`src/rtl/ext_arbiter.sv`:
```
// ---------------------------------------------------------------------------
// ext_arbiter
//
// Shares one combinational immediate Extender between two requesters:
// requester 0 (decode stage) and requester 1 (branch-target unit). In the
// grant cycle the winner's mode/immediate are steered onto ext_mode /
// ext_imm16. The Extender's result (ext_imm32) is captured at the end of
// that cycle, together with the winner's id and a one-cycle acknowledge.
//
// Configuration macro:
//   EXT_ARB_RR_EN  defined   -> round robin on contention (the requester
//                               other than last_id wins)
//                  undefined -> requester 0 always wins on contention;
//                               last_id is still tracked
//
// Ports:
//   clk        in   1   system clock, rising edge
//   reset      in   1   synchronous active-high reset
//   req0/req1  in   1   request from requester 0 / 1
//   mode0/1    in   2   extender mode (01 zero-high, 10 sign, 11 zero-low,
//                       00 yields zero)
//   imm0/1     in   16  immediate to extend
//   stall      in   1   pipeline freeze, no grant while high
//   ext_mode   out  2   mode to the shared Extender (00 when no grant)
//   ext_imm16  out  16  immediate to the shared Extender (0 when no grant)
//   ext_imm32  in   32  combinational result from the shared Extender
//   ack0/ack1  out  1   registered one-cycle acknowledge to the winner
//   imm32_o    out  32  registered extended result
//   valid_o    out  1   imm32_o/id_o valid this cycle
//   id_o       out  1   requester index owning imm32_o
// ---------------------------------------------------------------------------
module ext_arbiter (
  input  logic        clk,
  input  logic        reset,
  input  logic        req0,
  input  logic        req1,
  input  logic [1:0]  mode0,
  input  logic [1:0]  mode1,
  input  logic [15:0] imm0,
  input  logic [15:0] imm1,
  input  logic        stall,
  output logic [1:0]  ext_mode,
  output logic [15:0] ext_imm16,
  input  logic [31:0] ext_imm32,
  output logic        ack0,
  output logic        ack1,
  output logic [31:0] imm32_o,
  output logic        valid_o,
  output logic        id_o
);

  typedef enum logic {
    SRC_DEC = 1'b0,
    SRC_BTU = 1'b1
  } src_e;

`ifdef EXT_ARB_RR_EN
  localparam bit FIXED_PRIO = 1'b0;
`else
  localparam bit FIXED_PRIO = 1'b1;
`endif

  src_e last_id;
  src_e winner;
  src_e rr_pick;
  logic elig0;
  logic elig1;
  logic grant;

  always_comb begin
    // A requester acked this cycle is masked, so a held request is seen as
    // a new one only from the following cycle.
    elig0 = req0 & ~ack0;
    elig1 = req1 & ~ack1;
    grant = ~reset & ~stall & (elig0 | elig1);

    rr_pick = (last_id == SRC_DEC) ? SRC_BTU : SRC_DEC;

    winner = SRC_DEC;
    if (elig0 && elig1) begin
      winner = FIXED_PRIO ? SRC_DEC : rr_pick;
    end else if (elig1) begin
      winner = SRC_BTU;
    end

    // grant is already low during reset, so the Extender inputs idle at zero.
    ext_mode  = '0;
    ext_imm16 = '0;
    if (grant) begin
      case (winner)
        SRC_DEC: begin
          ext_mode  = mode0;
          ext_imm16 = imm0;
        end
        SRC_BTU: begin
          ext_mode  = mode1;
          ext_imm16 = imm1;
        end
        default: begin
          ext_mode  = '0;
          ext_imm16 = '0;
        end
      endcase
    end
  end

  always_ff @(posedge clk) begin
    if (reset) begin
      ack0    <= 1'b0;
      ack1    <= 1'b0;
      valid_o <= 1'b0;
      imm32_o <= '0;
      id_o    <= 1'b0;
      last_id <= SRC_BTU;
    end else if (grant) begin
      ack0    <= (winner == SRC_DEC);
      ack1    <= (winner == SRC_BTU);
      valid_o <= 1'b1;
      imm32_o <= ext_imm32;
      id_o    <= winner;
      last_id <= winner;
    end else begin
      ack0    <= 1'b0;
      ack1    <= 1'b0;
      valid_o <= 1'b0;
    end
  end

endmodule
```
`config.mk`:
```
export PLATFORM = asap7
export DESIGN_NAME = ext_arbiter
export DESIGN_NICKNAME = d
export VERILOG_FILES = /design/src/rtl/ext_arbiter.sv
export SDC_FILE = /design/constraint.sdc
export NUM_CORES = 1
export LEC_CHECK = 0
export BUFFER_PORTS_ARGS = -buffer_cell BUFx2_ASAP7_75t_R
export CORE_ASPECT_RATIO = 1.4
export CORE_UTILIZATION = 48
export CORNER = BC
export CTS_CLUSTER_DIAMETER = 25
export DETAILED_ROUTE_END_ITERATION = 10
export GPL_TIMING_DRIVEN = 0
export PLACE_DENSITY = 0.87
export SLEW_MARGIN = 20
export SYNTH_ARGS = -nofsm -noshare
export SYNTH_HDL_FRONTEND = slang
export SYNTH_SLANG_ARGS = --single-unit
```
`constraint.sdc`:
```
# times in ps, capacitances in fF
create_clock -name clk -period 280 [get_ports clk]
set_clock_uncertainty 10 [all_clocks]
set_input_delay 56 -clock clk [delete_from_list [all_inputs] [get_ports clk]]
set_output_delay 56 -clock clk [all_outputs]
set_load 2 [all_outputs]
```
==> run_results.csv, run 1 <==
group,metric,value,unit
placement,place_congestion,0.560,
global_route,grt.overflow.total,0,
yosys,synthSimpleGateAreaFrac,24.8,%
power,power.density,11900,nW/um2
cts,cts_buffer_depth,2,
sta,finalSetupViolations,0,
route,avgViaCountPerCell,5.55,
setup_path,r2r_start,"ack0$_SDFF_PP0_",
cts,cts-root-buf,"BUFx2",
global_route,grt_pass1_vias,2353,
placement,dp_hpwl,498,um
yosys,synth-compound-area-share,22.2,%
route,num_vias,2247,
cts,path_clk_slew,24,ps
cts,clock_sinks,36,
yosys,synthTopCellsByArea,"DFFHQNx1 41%, AO21x1 11%, NOR2x1 11%, AND3x1 11%, AO22x2 11%",
yosys,ys_ff_latch,36,
sta,relSlewSlack,86.4,%
cells_and_area,area_delta_synth_final,45.5,%
cts,cts_buffers,5,
global_route,grt_max_degree,11,
route,avgRoutedWirePerCell,1.48,um
floorplanning,die_area,86.6,um2
setup_path,worstReg2RegEnd,"imm32_o[17]$_SDFFE_PP0P_",
placement,dp_cells,398,
yosys,syn_area,25.5,um2
cells_and_area,stdcell_count,405,
route,firstDrtPassIters,2,
setup_path,rrSetupSlack,118,ps
cells_and_area,final_layout_size_suffix_gt1_share,49.3,%
placement,portBuffers,125,
cts,hold_buffers,0,
yosys,synth_xor_area_share,0,%
global_route,use_m4,6.63,%
sta,hold_viol,0,
floorplanning,ios,127,
cts,cts_tree,"done",
sta,fin_hold_ws,26.5,ps
floorplanning,die_h,10.6,um
global_route,grt_usage,8.81,%
yosys,yosysWarnings,1,
yosys,synthCells,211,
sta,fin_setup_tns,0,ps
placement,dpl-instance-area,36.4,um2
cells_and_area,num_antenna_cells,0,
yosys,synth_comb_area_leader,"simple AND/OR/NAND/NOR gates",
power,peakVddDrop,3.55,mV
yosys,ys_seq_area_share,41.2,%
min_path,hold_depth,3,
setup_path,critPathCaptureType,"output pin",
sta,drv_slew,0,
cts,cts_resized,0,
min_path,hold_path.class,"in -> reg",
route,final_antenna_net_count,0,
yosys,syn_area_per_cell,0.121,um2
global_route,top_usage_layer,"M3",
setup_path,crit_type,"reg -> out",
yosys,yosys.area.top_type,"DFFHQNx1",
cells_and_area,multi_input_area,12.0,um2
min_path,hold_start,"ext_imm32[27]",
power,leakagePower,0.0223,uW
yosys,synth_top_cell_area_share,41.2,%
route,drc,0,
run,maxCapViolations,0,
cells_and_area,nets,416,
global_route,m3_usage,15.5,%
min_path,worstHoldEndpoint,"imm32_o[27]$_SDFFE_PP0P_",
cells_and_area,nFillCells,287,
setup_path,cp_max_fo,10,
floorplanning,row_count,31,
global_route,use_m2,15.4,%
route,m2Wirelength,191,um
cts,htreeDepth,2,
sta,post-route-min-period,247,ps
sta,worstMarginPinSlew,43.6,ps
route,m4_wirelength,98,um
cts,clk_latency,37,ps
setup_path,crit_required,214,ps
cells_and_area,final_area,37.1,um2
setup_path,startpoint_type,"register",
route,drt-initial-drc-count,29,
sta,period_share,88.3,%
route,finalWirelength,601,um
floorplanning,core,51.1,um2
yosys,synth_cell_types,13,
yosys,synth_fa_ha_area_share,0,%
setup_path,reg2regPathDepth,4,
route,dr_wl_m3,241,um
global_route,grt_pass1_wl,978,um
sta,rsz0062_at_grt,"false",
yosys,syn_nets,284,
floorplanning,die_w,8.16,um
cts,cts_setup_buffers,0,
sta,fmax,4050,MHz
floorplanning,initial_core_util,49.9,%
setup_path,crit_arrival,181,ps
run_status,status,"finished clean",
cells_and_area,seqCellArea,10.5,um2
## synth_stat cells
library cell  number
AO22x2            19
BUFx2              9
BUFx6f             2
AND4x1             1
NAND2x1            2
DFFHQNx1          36
INVx1             37
BUFx3              5
NOR2x2             1
AND3x1            32
AND3x4             1
NOR2x1            33
AO21x1            33
## state kept, by name (all words and copies together), names as in the netlist
signal   count
valid_o      1
ack1         1
imm32_o     32
id_o         1
ack0         1
## layer usage
metal  vias to the layer above  part of all wire, %
M1                         948                    -
M7                           -                    0
M3                         197                   40
M4                          70                   16
M6                           0                    0
M2                        1032                   32
M5                           0                   12
## layout by cell type (no fill, tap or decap)
master	synthesis	final
BUFx2	9	140
INVx1	37	37
DFFHQNx1	36	36
NOR2x1	33	33
AO21x1	33	33
AND3x1	32	32
AO22x2	19	19
BUFx3	5	5
BUFx6f	2	2
NAND2x1	2	2
NOR2x2	1	1
AND3x4	1	1
AND4x1	1	1
BUFx12	0	1
## final cells by class
type | count | share of cell area (%)
inverter | 37 | 4.37
tap | 62 | 4.88
clock buffer | 7 | 1.81
sequential | 36 | 28.3
multi-input combinational | 122 | 32.3
timing repair buffer | 125 | 24.6
buffer | 16 | 3.74
## kinds of logic after synthesis
family / after synthesis
simple gates: 70
buf+inv: 53
flops: 36
compound gates: 52
## per-stage QoR
stage	setup WS (ps)	total power, uW	util, %
after floorplan	67.3	288	-
after global placement	47.8	335	71.3
after detailed placement	47.6	336	71.3
after CTS	31.5	444	72.6
after global routing	24.7	455	72.6
final	32.9	442	72.6
## where the power goes
group          total (uW)  switching, uW  internal, uW
Sequential            220           9.65           210
Clock                 115           61.8          52.7
Combinational         108           49.0          58.7
## worst max-delay path by stage
stage	start	endpoint	slack, ps
2_1_floorplan	reset	ext_imm16[10]	67
3_3_place_gp	reset	ext_imm16[13]	48
3_5_place_dp	reset	ext_imm16[9]	48
4_1_cts	ack0$_SDFF_PP0_	ext_imm16[13]	31
5_1_grt	ack0$_SDFF_PP0_	ext_imm16[1]	25
6_report	ack0$_SDFF_PP0_	ext_imm16[3]	33
## worst max-delay path: stages (launching register included)
cell      delay (ps)
DFFHQNx1          49
NAND2x1           15
AND4x1            27
BUFx3             20
AO22x2            17
BUFx2             15
Power figures use the tool's default switching activity.
==> run 2: changes to the inputs <==
Settings changed: CORE_UTILIZATION 48 to 40, PLACE_DENSITY 0.87 to 0.78.
Clock period 280 ps to 210 ps, I/O delays scaled along.
==> run 2 against run 1 <==
Die area grew 16%. Register-to-register slack lost 90 ps. Cell area grew 3.3%. The flow now finishes with violations (setup timing). Critical path type unchanged.
==> run_results.csv, run 2 (synthesis gave the netlist of run 1 again) <==
group,metric,value,unit
placement,dp_hpwl,507,um
route,final_antenna_net_count,0,
cts,htreeDepth,2,
placement,portBuffers,125,
run_status,violations,"setup timing",
sta,rsz0062_at_grt,"true",
route,avgViaCountPerCell,5.44,
setup_path,cp_max_fo,5,
setup_path,critPathBufInv,2,
sta,post-route-min-period,224,ps
setup_path,worst-path-stages,5,
cts,cts_buffers,5,
sta,fin_setup_tns,-237,ps
cells_and_area,final_layout_size_suffix_gt1_share,50.3,%
setup_path,rrSetupSlack,29,ps
run,maxCapViolations,0,
cells_and_area,largest_reg_flops,32,
setup_path,worstReg2RegEnd,"imm32_o[27]$_SDFFE_PP0P_",
route,num_vias,2263,
run_status,status,"finished, violations left",
cells_and_area,area_delta_synth_final,50.3,%
placement,dp_slack,3.81,ps
cts,clock_sinks,36,
setup_path,reg2regPathDepth,6,
placement,place_congestion,0.553,
cells_and_area,nets,421,
setup_path,critPathCapture,"ext_imm16[6]",
sta,fin_hold_ws,12.4,ps
setup_path,crit_start,"ack0$_SDFF_PP0_",
sta,drv_slew,0,
floorplanning,core,61.5,um2
cells_and_area,num_antenna_cells,0,
cts,cts_buffer_depth,2,
sta,fmax,4460,MHz
cells_and_area,regMostFlops,"imm32_o",
cts,path_clk_slew,24,ps
setup_path,critPathCaptureType,"output pin",
setup_path,startpoint_type,"register",
global_route,grt_max_degree,11,
cells_and_area,layout_commonest_cell,"BUFx2",
global_route,grt_pass1_vias,2320,
power,finalPower,582,uW
global_route,grt.overflow.total,0,
power,power.density,15200,nW/um2
setup_path,max_stage_delay,43,ps
cts,cts_tree,"done",
route,finalWirelength,629,um
floorplanning,row_count,34,
cells_and_area,final_cell_mix,"121 x BUFx2, 37 x INVx1, 36 x DFFHQNx1",
floorplanning,die_w,8.74,um
sta,period_share,107,%
sta,finalSetupViolations,18,
cts,clk_latency,37,ps
route,drc,0,
global_route,grt_pass1_wl,1020,um
power,leakagePower,0.0239,uW
sta,hold_viol,0,
setup_path,crit_arrival,172,ps
setup_path,crit_type,"reg -> out",
route,avgRoutedWirePerCell,1.51,um
floorplanning,initial_core_util,41.4,%
route,firstDrtPassIters,4,
setup_path,crit_path_top_delay_cell,"DFFHQNx1",
min_path,hold_path.class,"in -> reg",
floorplanning,ios,127,
sta,relSlewSlack,86.4,%
floorplanning,die_h,11.4,um
setup_path,r2r_start,"ack0$_SDFF_PP0_",
cts,cts-root-buf,"BUFx2",
route,drt-initial-drc-count,26,
setup_path,crit_required,158,ps
sta,worstMarginPinSlew,43.6,ps
floorplanning,die_area,100,um2
cells_and_area,nFillCells,365,
sta,setup_ws,-14.0,ps
global_route,grt_usage,7.79,%
setup_path,critPathTopFamily,"simple AND/OR/NAND/NOR gates",
setup_path,crit_chain,"NAND2x1 > AND4x2 > BUFx6f > AO22x2 > BUFx3",
power,peakVddDrop,3.56,mV
==> run 2: changes by cell type in the layout (fill, tap and decap cells not counted) <==
cell / change
BUFx2: -19
BUFx3: +16
BUFx6f: +7
BUFx4f: +2
AND4x1: -1
AND4x2: +1
BUFx12: -1
==> run 2: area by class of cell <==
cell class / instances / area, um2 / area share (%)
multi-input combinational: 122 / 12.0 / 31.3
sequential: 36 / 10.5 / 27.4
timing repair buffer: 130 / 10.1 / 26.4
tap: 68 / 1.98 / 5.18
inverter: 37 / 1.62 / 4.23
buffer: 16 / 1.50 / 3.92
clock buffer: 7 / 0.598 / 1.56
==> run 2: timing repair <==
| item | 4_1_cts | 5_1_grt |
|---|---|---|
| endpoints found under the setup margin | 18 | 18 |
| pin swaps | 2 | 1 |
| hold buffers | 0 | 0 |
| hold endpoints to repair | 0 | 0 |
| cloned | 2 | 0 |
| setup buffers | 3 | 0 |
| resized for setup | 25 | 2 |
==> run 2: where the power goes <==
part	switching (uW)	internal, uW
combinational	67.1	83.9
sequential	12.5	280
clock	83.5	55.0
==> run 2: metal layers <==
layer / routed length [um] / track usage [%]
M3: 271 / 14.5
M2: 192 / 13.0
M6: 0 / 0
M4: 102 / 6.24
M7: 0 / 0
M5: 62 / 5.09
==> run 2: worst min path at each step <==
stage	from	end	slack [ps]	depth (start not counted)
after floorplan	imm32_o[12]$_SDFFE_PP0P_	imm32_o[12]$_SDFFE_PP0P_	36	2
after global placement	imm32_o[12]$_SDFFE_PP0P_	imm32_o[12]$_SDFFE_PP0P_	38	2
after detailed placement	imm32_o[12]$_SDFFE_PP0P_	imm32_o[12]$_SDFFE_PP0P_	38	2
after CTS	reset	imm32_o[13]$_SDFFE_PP0P_	12	3
after global routing	ext_imm32[22]	imm32_o[22]$_SDFFE_PP0P_	11	3
final	ext_imm32[19]	imm32_o[19]$_SDFFE_PP0P_	12	3
==> run 2: worst reg2reg max path: cells and delay by family, from the launching register on <==
family | cells | stage delay [ps]
simple gates | 1 | 24
flops | 1 | 43
compound gates | 2 | 41
buf+inv | 3 | 56
==> run 2: through the flow <==
| step | utilization, % | cells | area, um2 |
|---|---|---|---|
| floorplan | - | 211 | 25.5 |
| global placement | 59.5 | 404 | 36.6 |
| detailed placement | 59.5 | 404 | 36.6 |
| CTS | 62.1 | 416 | 38.2 |
| global route | 62.3 | 416 | 38.3 |
| finish | 62.3 | 416 | 38.3 |
==> run 3: changes to the inputs <==
Settings changed: PLACE_DENSITY 0.78 to 0.75, SLEW_MARGIN 20 to not set.
Clock period 210 ps to 215 ps, I/O delays scaled along.
==> run 3 against run 2 <==
The run still ends with setup timing unresolved. Non-clock buffer count grew 2. Sequential power shrank 2%. Largest cell class unchanged. Routed wire length is 0.16% lower. Hold slack better by 1.1 ps. Clock power up 9%. Power is 0.14% higher. Register-to-register slack gained 7 ps. Critical path depth stayed put. Combinational power decreased by 3%. Critical endpoint is now ext_mode[0]. Count of clock-buffer cells in the layout unchanged. First-iteration DRC count up 12%.
==> run_results.csv, run 3 (synthesis gave the netlist of run 1 again) <==
group,metric,value,unit
setup_path,reg2regPathDepth,6,
run_status,status,"finished, violations left",
global_route,grt_pass1_vias,2288,
cts,hold_buffers,0,
route,drc,0,
floorplanning,ios,127,
route,drt-initial-drc-count,29,
cts,clock_sinks,36,
sta,finalSetupViolations,18,
global_route,grt.overflow.total,0,
run,maxCapViolations,0,
placement,portBuffers,125,
route,firstDrtPassIters,4,
sta,drv_slew,0,
floorplanning,core,61.5,um2
placement,place_congestion,0.553,
route,m4_wirelength,93,um
sta,hold_viol,0,
sta,worstMarginPinSlew,44.9,ps
sta,rsz0062_at_grt,"true",
route,avgRoutedWirePerCell,1.50,um
cells_and_area,final_layout_size_suffix_gt1_share,50.6,%
route,num_vias,2277,
cts,cts-root-buf,"BUFx2",
setup_path,crit_type,"reg -> out",
sta,fin_setup_tns,-137,ps
cts,clk_latency,36,ps
route,finalWirelength,628,um
cts,cts_buffer_depth,2,
setup_path,crit_required,162,ps
sta,relSlewSlack,86.0,%
floorplanning,initial_core_util,41.4,%
cells_and_area,num_antenna_cells,0,
cts,cts_buffers,5,
global_route,grt_usage,7.79,%
sta,period_share,104,%
route,routed.top_layer,"M5",
cells_and_area,area_delta_synth_final,50.8,%
power,power.density,15200,nW/um2
floorplanning,die_w,8.74,um
placement,dp_slack,6.98,ps
sta,post-route-min-period,223,ps
cts,cts_tree,"done",
floorplanning,row_count,34,
cells_and_area,regMostFlops,"imm32_o",
cells_and_area,layout_commonest_cell,"BUFx2",
power,leakagePower,0.0240,uW
cells_and_area,final_cell_mix,"122 x BUFx2, 37 x INVx1, 36 x DFFHQNx1",
cts,htreeDepth,2,
setup_path,critPathCaptureType,"output pin",
setup_path,startpoint_type,"register",
route,m2Wirelength,213,um
cells_and_area,stdcell_count,418,
route,avgViaCountPerCell,5.45,
min_path,hold_path.class,"in -> reg",
cells_and_area,nets,423,
min_path,hold_depth,3,
power,peakVddDrop,3.35,mV
placement,dp_cells,404,
global_route,grt_pass1_wl,1020,um
setup_path,cp_max_fo,5,
cts,path_clk_slew,24,ps
run_status,violations,"setup timing",
power,finalPower,583,uW
setup_path,crit_arrival,170,ps
cells_and_area,largest_reg_flops,32,
route,final_antenna_net_count,0,
route,dr_wl_m3,258,um
floorplanning,die_area,100,um2
floorplanning,die_h,11.4,um
global_route,grt_max_degree,11,
placement,dp_hpwl,496,um
sta,setup_ws,-8.48,ps
sta,fmax,4470,MHz
run 3: layout make-up:
| type | count | area (um2) |
|---|---|---|
| Buffer | 16 | 1.50 |
| Fill cell | 373 | 23.1 |
| Sequential cell | 36 | 10.5 |
| Multi-Input combinational cell | 122 | 12.0 |
| Inverter | 37 | 1.62 |
| Clock buffer | 7 | 0.671 |
| Tap cell | 68 | 1.98 |
| Timing Repair Buffer | 132 | 10.2 |
run 3: path summary, 6_finish.rpt:
kind | slack, ps | endpoint | start
setup / recovery | -8 | ext_mode[0] | ack0$_SDFF_PP0_
hold / removal | 14 | imm32_o[19]$_SDFFE_PP0P_ | ext_imm32[19]
setup reg to reg | 35 | imm32_o[25]$_SDFFE_PP0P_ | ack0$_SDFF_PP0_
hold reg to reg | 39 | imm32_o[12]$_SDFFE_PP0P_ | imm32_o[12]$_SDFFE_PP0P_
run 3: repair_timing:
item                                    CTS  global route
gates cloned                              2             0
setup buffers                             5             0
endpoints found under the setup margin   18            18
pin swaps                                 2             0
gates resized for setup                  25             0
run 3: per-stage QoR:
stage / utilization (%) / hold slack (ps) / cell area [um2]
finish: 62.5 / 13.6 / 38.4
global route: 62.5 / 11.4 / 38.4
CTS: 62.5 / 13.1 / 38.4
detailed placement: 59.5 / 37.9 / 36.6
global placement: 59.5 / 37.3 / 36.6
floorplan: - / 35.7 / 25.5
run 3: worst max-delay path, stage by stage (launching register included):
cell and delay, ps:
DFFHQNx1 42, NAND2x1 10, AND4x2 35, BUFx6f 17, AO22x2 15, BUFx3 13
run 3: layer usage:
metal	GRT usage [%]	up-vias
M1	-	962
M2	14.3	1073
M3	13.6	177
M4	5.83	65
M5	5.29	0
M6	0	0
M7	0	-
run 3: power breakdown:
group / switching, uW / total (uW) / leakage, uW / internal (uW)
Sequential: 12.3 / 286 / 0.00585 / 274
Clock: 81.2 / 150 / 0.000489 / 68.6
Combinational: 65.2 / 147 / 0.0177 / 82.0
